File: src/rtl/recv_m_1ofn_bridge.sv
// Receives an asynchronous e1ofN four-phase channel, synchronizes every rail,
// and hands each decoded codeword to a synchronous valid/ready consumer.
module recv_m_1ofn_bridge #(
    parameter  int M = 9,
    parameter  int N = 2,
    localparam int LN = $clog2(N),
    localparam int W  = M * LN
) (
    input  logic           CLK,
    input  logic           _RESET,
    input  logic [M*N-1:0] in_d,
    output logic           in_e,
    output logic [W-1:0]   rtl_data,
    output logic           rtl_valid,
    input  logic           rtl_ready,
    output logic           err
);

    typedef enum logic {IDLE, ACK} state_t;

    state_t         state_q, state_d;
    logic [M*N-1:0] sync1_q, sync2_q;
    logic [W-1:0]   data_q, data_d;
    logic           valid_q, valid_d;
    logic           err_q, err_d;

    logic [W-1:0]   dec_word;
    logic           cw_complete;
    logic           cw_neutral;
    logic           any_multi;
    logic           capture;

    // Stage 1/2: two-flop synchronizer on every rail; nothing else sees raw in_d.
    always_ff @(posedge CLK or negedge _RESET) begin
        if (!_RESET) begin
            sync1_q <= '0;
            sync2_q <= '0;
        end else begin
            sync1_q <= in_d;
            sync2_q <= sync1_q;
        end
    end

    // Per-digit completion check and one-hot to binary decode.
    always_comb begin
        dec_word    = '0;
        cw_complete = 1'b1;
        any_multi   = 1'b0;
        cw_neutral  = (sync2_q == '0);
        for (int i = 0; i < M; i++) begin
            if ($countones(sync2_q[i*N +: N]) != 1)
                cw_complete = 1'b0;
            if ($countones(sync2_q[i*N +: N]) > 1)
                any_multi = 1'b1;
            for (int r = 0; r < N; r++) begin
                if (sync2_q[i*N + r])
                    dec_word[i*LN +: LN] = dec_word[i*LN +: LN] | LN'(r);
            end
        end
    end

    always_comb begin
        state_d = state_q;
        capture = 1'b0;
        case (state_q)
            IDLE: begin
                // Hold off while a word is parked in the buffer and not leaving now.
                if (cw_complete && (!valid_q || rtl_ready)) begin
                    capture = 1'b1;
                    state_d = ACK;
                end
            end
            ACK: begin
                if (cw_neutral)
                    state_d = IDLE;
            end
            default: state_d = IDLE;
        endcase

        data_d  = data_q;
        valid_d = valid_q;
        if (capture) begin
            data_d  = dec_word;
            valid_d = 1'b1;
        end else if (valid_q && rtl_ready) begin
            valid_d = 1'b0;
        end

        err_d = err_q | any_multi;
    end

    // Stage 3: handshake state, output buffer and sticky error.
    always_ff @(posedge CLK or negedge _RESET) begin
        if (!_RESET) begin
            state_q <= IDLE;
            data_q  <= '0;
            valid_q <= 1'b0;
            err_q   <= 1'b0;
        end else begin
            state_q <= state_d;
            data_q  <= data_d;
            valid_q <= valid_d;
            err_q   <= err_d;
        end
    end

    assign in_e      = (state_q == IDLE);
    assign rtl_data  = data_q;
    assign rtl_valid = valid_q;
    assign err       = err_q;

endmodule

File: config.mk
export PLATFORM = ihp-sg13g2
export DESIGN_NAME = recv_m_1ofn_bridge
export DESIGN_NICKNAME = d
export VERILOG_FILES = /design/src/rtl/recv_m_1ofn_bridge.sv
export SDC_FILE = /design/constraint.sdc
export NUM_CORES = 1
export LEC_CHECK = 0
export BUFFER_PORTS_ARGS = -buffer_cell sg13g2_buf_2
export CAP_MARGIN = 20
export CORE_MARGIN = 20
export CORE_UTILIZATION = 40
export CTS_CLUSTER_SIZE = 6
export DETAILED_ROUTE_END_ITERATION = 12
export PLACE_DENSITY = 0.74
export SLEW_MARGIN = 30
export SYNTH_ARGS = -nofsm -noshare
export SYNTH_HDL_FRONTEND = slang
export SYNTH_SLANG_ARGS = --single-unit
File: constraint.sdc
create_clock -name CLK -period 1.35 [get_ports CLK]
set_input_delay 0.2025 -clock CLK [delete_from_list [all_inputs] [get_ports CLK]]
set_output_delay 0.2025 -clock CLK [all_outputs]
set_load 0.05 [all_outputs]
==> After elaboration in Yosys (flattened, before gate mapping) <==
Cells that the tools add are included.
W data, S select, Z words.
{ "totals": {"reg_bits": 48, "out_inout_bits": 12, "elab_cells": 74} }
{ "op_classes": {"addsub": 9, "magnitude_cmp": 9, "eq_ne": 9, "muxes": 33, "bitwise": 2, "n_reduce_logical": 6} }
{ "ops": {"columns": ["operator", "n"], "rows": [
  ["$ne A32 B2 Y1 const B", 9],
  ["$mux W1", 32],
  ["$add A1 B1 Y2", 9],
  ["$gt A2 B1 Y1 const B", 9],
  ["$logic_not A18 Y1", 1],
  ["$logic_and A1 B1 Y1", 2],
  ["$pmux W1 S2", 1],
  ["$reduce_bool A2 Y1", 1],
  ["$logic_not A1 Y1", 1],
  ["$logic_or A1 B1 Y1", 1],
  ["$not A1 Y1", 1],
  ["$or A1 B1 Y1", 1]
]} }

==> Logic depth before layout (Yosys ltp) <==
Gate-level depths: netlist of the first run.
{ "depth": {"depth_word": 15, "depth_mapped": 5, "mapped_depth_nobuf": 4} }

==> Worst setup path before layout of the first run <==
Ideal clock, no wire load.
{ "synth_timing": {"path_type": "register to register", "start": "reg valid_q, in the netlist rtl_valid", "end": "reg data_q[0], in the netlist rtl_data[0]", "setup_time_ns": 0.121, "t_arrival_ns": 0.937, "required_ns": 1.229, "slack_ns": 0.293, "path_stages_with_launch": 6, "path_buffers": 1, "period_less_slack_ns": 1.057, "cell_sequence": "dfrbpq_1 > nor2b_1 > nor4_1 > nand4_1 > buf_4 > mux2_1"} }
{ "synth_between": {"elab_chain_cells": 5} }
{ "synth_lines": {"columns": ["element", "line_no", "text"], "rows": [
  ["start, declared", "24", "logic valid_q, valid_d;"],
  ["start signal, assigned", "102", "valid_q <= valid_d;"],
  ["$logic_not A1 Y1", "68", "if (cw_complete && (!valid_q || rtl_ready)) begin"],
  ["$logic_or A1 B1 Y1", "68", null],
  ["$logic_and A1 B1 Y1", "68", null],
  ["$mux W1", "68", null],
  ["$mux W1", "65", "case (state_q)"],
  ["end signal, assigned", "101", "data_q <= data_d;"],
  ["end, declared", "23", "logic [W-1:0] data_q, data_d;"]
]} }
Every way passes these cells.
A chain may end at the register's enable or synchronous reset.

==> Worst setup path in the final report of the first run <==
{ "layout_timing": {"start": "reg sync2_q[3]", "end": "reg data_q[0], in the netlist rtl_data[0]"} }
{ "layout_between": {"elab_chain_cells": 13} }
{ "layout_lines": {"columns": ["element", "line_no", "text"], "rows": [
  ["start, declared", "22", "logic [M*N-1:0] sync1_q, sync2_q;"],
  ["start signal, assigned", "40", "sync2_q <= sync1_q;"],
  ["$add A1 B1 Y2", "51", "if ($countones(sync2_q[i*N +: N]) != 1)"],
  ["$ne A32 B2 Y1", "51", null],
  ["$mux W1 (8 in series)", "51", null],
  ["$logic_and A1 B1 Y1", "68", null],
  ["$mux W1", "68", null],
  ["$mux W1", "65", null]
]} }
Every way passes these cells.

==> impl_metrics.py, run 1 <==
metrics = {
    "setup_path": {
        "required_ns": 1.45,
        "crit_type": "flop to flop",
        "path_delay_family": "simple AND/OR/NAND/NOR gates",
        "crit_buf_inv": 1,
        "crit_fanout": 5,
        "cp_slowest_cell": "dfrbpq_1",
        "start_kind": "flop",
        "cpPeakStageDelay_ns": 0.21,
        "crit_path_cell_trace": "a22oi_1 > and4_1 > nand4_1 > buf_1 > mux2_1",
        "worstSetupEndpointType": "flop",
        "arrival_ns": 1.16,
    },
    "synthesis": {
        "avgSynthCellArea_um2": 32.3,
        "yosysWarningCount": 1,
        "synthesis.instances": 87,
        "synth_cell_types": 18,
        "synth_mux_area_share_pct": 5.81,
        "synth_compound_gate_area_share_pct": 2.19,
        "synth_comb_area_leader": "simple AND/OR/NAND/NOR gates",
        "synth_simple_gate_area_share_pct": 7.10,
        "synth_fp_nets": 108,
        "synth-xor-area-share_pct": 0.516,
        "seq_area_frac_synth_pct": 83.7,
        "syn_area_mm2": 0.00281,
        "ys_ff_latch": 48,
    },
    "clock_tree": {
        "cts_made_buffers": 9,
        "post_cts_resized": 0,
        "clock-sinks": 48,
        "cts_buffer_depth": 2,
        "post-cts-setup-buffer-count": 0,
        "clk_pin_slew_worst_paths_ns": 0.04,
        "clk_latency_ns": 0.22,
        "cts-root-buf": "buf_4",
        "cts_tree": "built",
        "postCtsHoldBufs": 0,
        "htreeDepth": 3,
    },
    "sta": {
        "period_needed_ns": 1.06,
        "rsz0062_at_grt": "false",
        "tightest_slew_ns": 0.199,
        "drv_fanout": 0,
        "relSlewSlack_pct": 92.1,
        "clock.fmax_mhz": 943,
        "setup_viol_count_final": 0,
        "whs_ns": 0.0695,
        "maxSlewViolCount": 0,
        "setup_tns_ns": 0,
        "hold_viol": 0,
        "finClkSkew_ns": 0.00429,
        "finalCritPeriodShare_pct": 78.6,
    },
    "status": {
        "status": "completed",
    },
    "place": {
        "gp_congestion": 0.523,
        "port_buffers": 32,
        "placed_cells": 128,
        "place_hpwl_um": 2870,
        "place_area_mm2": 0.00316,
    },
    "grt": {
        "grt_use_metal2_pct": 8.57,
        "grt_pass1_vias": 907,
        "grtUsagemetal4_pct": 0.243,
        "metal3_usage_pct": 5.46,
        "grt_max_degree": 9,
        "grt_overflow": 0,
        "antenna_found_initial": 0,
        "top_usage_layer": "Metal2",
        "track_usage_pct": 3.46,
        "grt_pass1_wl_um": 5590,
    },
    "route": {
        "wl_um": 3550,
        "route.metal4.wl_um": 119,
        "drt-pass1-iter-count": 4,
        "metal2_length_um": 1850,
        "antenna_left": 0,
        "dr_wl_metal3_um": 1580,
        "drt_iter0_markers": 21,
        "vias": 805,
        "drt-wirelength-per-cell_um": 25.9,
        "drc_errors": 0,
        "vias_per_cell": 5.88,
    },
    "floorplan": {
        "die_area_mm2": 0.0153,
        "initial_core_util_pct": 42.4,
        "fp.dieH_um": 124,
        "num_rows": 21,
        "ios": 33,
        "core-area_mm2": 0.00663,
        "die_width_um": 124,
        "nWellTaps": 0,
    },
    "power_and_ir_drop": {
        "power-per-cell-area_mw_per_mm2": 828,
        "seqPwrFrac_pct": 74.3,
        "internal-power_uw": 2310,
        "p_clk_share_pct": 18.4,
        "combPwrFrac_pct": 7.2,
        "switchingPower_uw": 416,
        "power_uw": 2730,
        "vdd_drop_max_mv": 9.50,
        "leakage_uw": 0.227,
        "p_sw_share_pct": 15.2,
    },
    "layout": {
        "stdcell_count": 137,
        "postLayoutCellArea_mm2": 0.00329,
        "final_cell_mix": "48 x dfrbpq_1, 34 x buf_2, 9 x mux2_1, 9 x buf_4",
        "antenna_cells": 0,
        "syn_to_final_growth_pct": 17.2,
        "final_common_cell": "dfrbpq_1",
        "nets": 160,
        "drive_above_1_share_pct": 32.1,
    },
    "worst_hold_path": {
        "hold_path.class": "input port to flop",
    },
    "flow_run": {
        "drv_cap": 0,
    },
}
[worst paths after layout]
kind	startpoint	end	slack, ns	depth (start not counted)
setup reg to reg	sync2_q[3]	rtl_data[0]	0.29	5
min in group asynchronous	_RESET	sync1_q[5]	0.20	1
setup / recovery	sync2_q[3]	rtl_data[0]	0.29	5
hold / removal	in_d[2]	sync1_q[2]	0.07	1
hold reg to reg	sync1_q[6]	sync2_q[6]	0.19	0
max in group asynchronous	_RESET	sync2_q[13]	0.73	3
[power by group through the flow]
| stage | registers, uW | logic (uW) | clock network, uW |
|---|---|---|---|
| 3_3_place_gp | 2050 | 196 | 0 |
| 4_1_cts | 2030 | 200 | 523 |
| 6_report | 2030 | 197 | 503 |
| 2_1_floorplan | 2110 | 50.2 | 0 |
| 3_5_place_dp | 2050 | 199 | 0 |
| 5_1_grt | 2030 | 209 | 575 |
[stage by stage]
stage	setup slack (ns)	util (%)
after floorplan	0.293	-
after global placement	0.333	47.7
after detailed placement	0.311	47.7
after CTS	0.298	49.7
after global routing	0.192	49.7
final	0.289	49.7
[registers in the layout, summed over array words and instances (netlist names)]
register   count
sync1_q       18
sync2_q       18
rtl_data       9
err            1
rtl_valid      1
state_q        1
[final cells by class]
cell class                 instances  area, um^2
inverter                           1        5.44
fill                             367        3340
clock buffer                       9         131
sequential                        48        2350
timing repair buffer              42         367
multi-input combinational         37         439
[routing by layer]
layer,vias to the layer above,part of all wire (%)
Metal5,-,0
Metal4,0,3.4
Metal3,17,44
Metal2,343,52
Metal1,445,-
[Yosys cell counts (all sizes together)]
master,number,share of area [%]
a21oi,1,0.32
nor2,8,2.1
nand4,2,0.77
inv,1,0.19
nand2b,1,0.32
a22oi,4,1.5
o21ai,1,0.32
mux2,9,5.8
nor2b,1,0.32
and4,1,0.52
nor3,1,0.32
nand2,2,0.52
nor4,4,1.9
dfrbpq,48,84
xnor2,1,0.52
buf,1,0.52
nand3,1,0.32
[cell families after synthesis]
group,Yosys count
AO/OA/AOI/OAI,6
flip-flops,48
multiplexers,9
buffers and inverters,2
AND/OR/NAND/NOR,21
XOR/XNOR,1
No activity file was read; power rests on OpenSTA's default activity.
==> inputs of run 2 (changes only) <==
PLACE_DENSITY = 0.76   (was 0.74)
clock period = 0.88 ns   (was 1.35 ns; I/O delays follow)
==> impl_metrics.py, run 2 (same netlist as run 1, synthesis figures left out) <==
metrics = {
    "status": {
        "status": "complete, but fails checks",
        "violations": "negative setup slack",
    },
    "grt": {
        "grt_pass1_vias": 1055,
        "grt_max_degree": 9,
        "antenna_found_initial": 0,
        "grt_overflow": 0,
        "track_usage_pct": 4.13,
        "grt_pass1_wl_um": 6820,
    },
    "place": {
        "place_hpwl_um": 3170,
        "gp_congestion": 0.513,
        "dp_slack_ns": -0.121,
        "place_area_mm2": 0.00341,
        "port_buffers": 32,
    },
    "setup_path": {
        "crit_path_cell_trace": "a22oi_1 > and4_1 > nand4_1 > buf_2 > mux2_1",
        "cpPeakStageDelay_ns": 0.21,
        "cp_num_cells": 5,
        "rr_worst_depth": 5,
        "required_ns": 0.98,
        "crit_type": "flop to flop",
        "start_kind": "flop",
        "worstSetupEndpointType": "flop",
        "r2r_setup_slack_ns": -0.16,
        "crit_buf_inv": 1,
        "r2r_start": "sync2_q[9]",
        "path_delay_family": "simple AND/OR/NAND/NOR gates",
        "crit_fanout": 5,
        "cp_slowest_cell": "dfrbpq_2",
        "rr_endpoint": "rtl_data[8]",
        "arrival_ns": 1.14,
    },
    "layout": {
        "finish.utilization_pct": 60.0,
        "final_cell_mix": "42 x buf_1, 42 x dfrbpq_1, 40 x buf_2, 18 x dlygate4sd3_1, 10 x buf_4",
        "drive_above_1_share_pct": 33.0,
        "syn_to_final_growth_pct": 41.5,
        "antenna_cells": 0,
        "nets": 213,
        "postLayoutCellArea_mm2": 0.00398,
    },
    "sta": {
        "setup_viol_count_final": 11,
        "maxSlewViolCount": 0,
        "relSlewSlack_pct": 92.8,
        "hold_viol": 0,
        "drv_fanout": 0,
        "clock.fmax_mhz": 960,
        "rsz0062_at_grt": "true",
        "finalCritPeriodShare_pct": 118,
        "finClkSkew_ns": 0.00357,
        "setup_ws_ns": -0.161,
        "period_needed_ns": 1.04,
        "tightest_slew_ns": 0.180,
    },
    "worst_hold_path": {
        "hold_depth": 3,
        "min_to": "rtl_valid",
        "hold_path.class": "input port to flop",
        "worst_hold_startpoint": "rtl_ready",
    },
    "clock_tree": {
        "clk_latency_ns": 0.22,
        "cts_tree": "built",
        "htreeDepth": 3,
        "cts_buffer_depth": 2,
        "cts-root-buf": "buf_4",
        "cts_made_buffers": 9,
        "clock-sinks": 48,
        "clk_pin_slew_worst_paths_ns": 0.05,
    },
    "route": {
        "drt-wirelength-per-cell_um": 23.2,
        "metal2_length_um": 2580,
        "vias_per_cell": 5.19,
        "dr_wl_metal3_um": 1710,
        "antenna_left": 0,
        "vias": 1022,
        "drt-pass1-iter-count": 4,
        "drc_errors": 0,
        "wl_um": 4560,
        "drt_iter0_markers": 43,
        "route.metal4.wl_um": 246,
    },
    "floorplan": {
        "initial_core_util_pct": 42.4,
        "fp.dieH_um": 124,
        "die_width_um": 124,
        "core-area_mm2": 0.00663,
        "die_area_mm2": 0.0153,
        "num_rows": 21,
        "nWellTaps": 0,
        "ios": 33,
    },
    "power_and_ir_drop": {
        "leakage_uw": 0.199,
        "power-per-cell-area_mw_per_mm2": 1110,
        "vdd_drop_max_mv": 11.8,
    },
    "flow_run": {
        "drv_cap": 0,
    },
}
run 2: routing by layer:
layer / track usage, % / share of wire (%) / vias up
Metal5: 0 / 0.59 / -
Metal4: 0.395 / 5.4 / 2
Metal1: - / - / 558
Metal3: 5.69 / 38 / 38
Metal2: 11.2 / 56 / 424
run 2: repair_timing:
item,CTS,global route
setup buffers,1,7
pin swaps,5,7
gates resized for setup,5,9
setup endpoints to repair,11,11
hold endpoints to repair,18,0
hold buffers,18,0
run 2: layout make-up:
cell class | instances | area, um^2
Timing Repair Buffer | 95 | 949
Multi-Input combinational cell | 37 | 479
Sequential cell | 48 | 2360
Clock buffer | 16 | 181
Inverter | 1 | 5.44
Fill cell | 310 | 2650
run 2: where the power goes:
part           switching [uW]  internal [uW]  total, uW
registers                44.9           3070       3110
clock network             431            465        895
logic                     225            186        411
run 2: worst max path at each step:
stage                            from           to  slack (ns)
after floorplan             rtl_valid  rtl_data[0]       -0.09
after global routing       sync2_q[9]  rtl_data[8]       -0.24
after detailed placement  sync2_q[11]  rtl_data[0]       -0.12
final                      sync2_q[9]  rtl_data[8]       -0.16
after CTS                 sync2_q[15]  rtl_data[8]       -0.13
after global placement    sync2_q[11]  rtl_data[2]        -0.1
run 2: worst min-delay path, cell delays in order:
cell and delay (ns):
buf_2 0.06, nor2b_2 0.04, nand2b_1 0.07
run 2: metrics by stage:
| step | setup TNS [ns] | std cells | hold WS, ns | power [uW] |
|---|---|---|---|---|
| 3_5_place_dp | -1.07 | 156 | 0.184 | 3490 |
| 4_1_cts | -1.07 | 191 | 0.0996 | 4430 |
| 2_1_floorplan | -0.739 | 87 | 0.164 | 3310 |
| 6_report | -1.40 | 197 | 0.110 | 4420 |
| 3_3_place_gp | -0.826 | 156 | 0.184 | 3480 |
| 5_1_grt | -2.25 | 197 | 0.0974 | 4560 |
==> inputs of run 3 (changes only) <==
RECOVER_POWER = 100   (was default)
==> impl_metrics.py, run 3 (same netlist as run 1, synthesis figures left out) <==
metrics = {
    "layout": {
        "final_common_cell": "buf_1",
        "final_cell_mix": "56 x buf_1, 42 x dfrbpq_1, 27 x buf_2, 18 x dlygate4sd3_1, 10 x buf_4",
        "syn_to_final_growth_pct": 40.1,
        "nets": 213,
        "drive_above_1_share_pct": 25.9,
        "antenna_cells": 0,
    },
    "sta": {
        "tightest_slew_ns": 0.240,
        "drv_fanout": 0,
        "setup_ws_ns": -0.163,
        "relSlewSlack_pct": 90.4,
        "hold_viol": 0,
        "setup_viol_count_final": 11,
        "setup_tns_ns": -1.41,
        "clock.fmax_mhz": 959,
        "period_needed_ns": 1.04,
        "finClkSkew_ns": 0.00266,
        "rsz0062_at_grt": "true",
        "finalCritPeriodShare_pct": 119,
        "maxSlewViolCount": 0,
    },
    "clock_tree": {
        "cts-root-buf": "buf_4",
        "clk_pin_slew_worst_paths_ns": 0.05,
        "htreeDepth": 3,
        "cts_buffer_depth": 2,
        "clock-sinks": 48,
        "cts_made_buffers": 9,
        "cts_tree": "built",
        "clk_latency_ns": 0.22,
    },
    "place": {
        "dp_slack_ns": -0.121,
        "place_hpwl_um": 3170,
        "port_buffers": 32,
        "gp_congestion": 0.513,
    },
    "route": {
        "wl_um": 4560,
        "vias_per_cell": 5.19,
        "vias": 1022,
        "drt_iter0_markers": 38,
        "antenna_left": 0,
        "metal2_length_um": 2630,
        "dr_wl_metal3_um": 1720,
        "highest_layer": "Metal5",
        "drt-pass1-iter-count": 4,
        "drt-wirelength-per-cell_um": 23.1,
        "drc_errors": 0,
        "route.metal4.wl_um": 201,
    },
    "setup_path": {
        "arrival_ns": 1.15,
        "crit_type": "flop to flop",
        "crit_fanout": 5,
        "required_ns": 0.99,
        "worstSetupEndpointType": "flop",
        "r2r_setup_slack_ns": -0.16,
        "start_kind": "flop",
    },
    "floorplan": {
        "num_rows": 21,
        "core-area_mm2": 0.00663,
        "die_width_um": 124,
        "die_area_mm2": 0.0153,
        "fp.dieH_um": 124,
        "initial_core_util_pct": 42.4,
        "ios": 33,
        "nWellTaps": 0,
    },
    "grt": {
        "antenna_found_initial": 0,
        "grt_overflow": 0,
        "grt_max_degree": 9,
        "track_usage_pct": 4.13,
        "grt_pass1_wl_um": 6820,
        "grt_pass1_vias": 1055,
    },
    "worst_hold_path": {
        "hold_path.class": "input port to flop",
    },
    "power_and_ir_drop": {
        "vdd_drop_max_mv": 11.9,
        "power_uw": 4400,
        "power-per-cell-area_mw_per_mm2": 1120,
        "leakage_uw": 0.199,
    },
    "status": {
        "violations": "negative setup slack",
        "status": "complete, but fails checks",
    },
    "flow_run": {
        "drv_cap": 0,
    },
}
## run 3: cell types whose count changed in the layout (fill, tap and decap cells not counted)
cell   delta
buf_1    +14
buf_2    -13
buf_8     -1
## run 3: worst paths after layout
path	startpoint	end	cells past startpoint
worst min register to register	sync1_q[10]	sync2_q[10]	0
worst max register to register	sync2_q[9]	rtl_data[8]	5
max in group asynchronous	_RESET	sync1_q[15]	3
min in group asynchronous	_RESET	rtl_data[0]	1
worst min-delay path	rtl_ready	rtl_valid	3
worst max-delay path	sync2_q[9]	rtl_data[8]	5
## run 3: through the flow
stage / instances / hold WS (ns) / cell area [um^2] / utilization (%)
after global placement: 156 / 0.184 / 3410 / 51.4
after floorplan: 87 / 0.164 / 2830 / -
final: 197 / 0.108 / 3940 / 59.4
after CTS: 191 / 0.0996 / 3910 / 59.0
after detailed placement: 156 / 0.184 / 3410 / 51.4
after global routing: 197 / 0.0974 / 3940 / 59.4
## run 3: what timing repair did
action,CTS,global route
hold buffers,18,0
endpoints found under the setup margin,11,11
gates resized for setup,5,9
pin swaps,5,7
setup buffers,1,7
endpoints found under the hold margin,18,0
## run 3: worst max-delay path: stages (launching register included)
cell      delay, ns
dfrbpq_2       0.21
a22oi_1        0.09
and4_1         0.18
nand4_1        0.15
buf_2          0.15
mux2_1         0.15
## run 3: routing by layer
| metal | up-vias | track usage (%) |
|---|---|---|
| Metal5 | - | 0 |
| Metal4 | 2 | 0.395 |
| Metal3 | 39 | 5.69 |
| Metal2 | 423 | 11.2 |
| Metal1 | 558 | - |
## run 3: layout make-up
class	count	area, um^2
Clock buffer	16	181
Fill cell	319	2690
Inverter	1	5.44
Multi-Input combinational cell	37	479
Sequential cell	48	2360
Timing Repair Buffer	95	909
## run 3: power by group
| group | switching (uW) | internal, uW |
|---|---|---|
| Clock | 433 | 464 |
| Sequential | 43.8 | 3070 |
| Combinational | 225 | 169 |
| Total | 702 | 3700 |
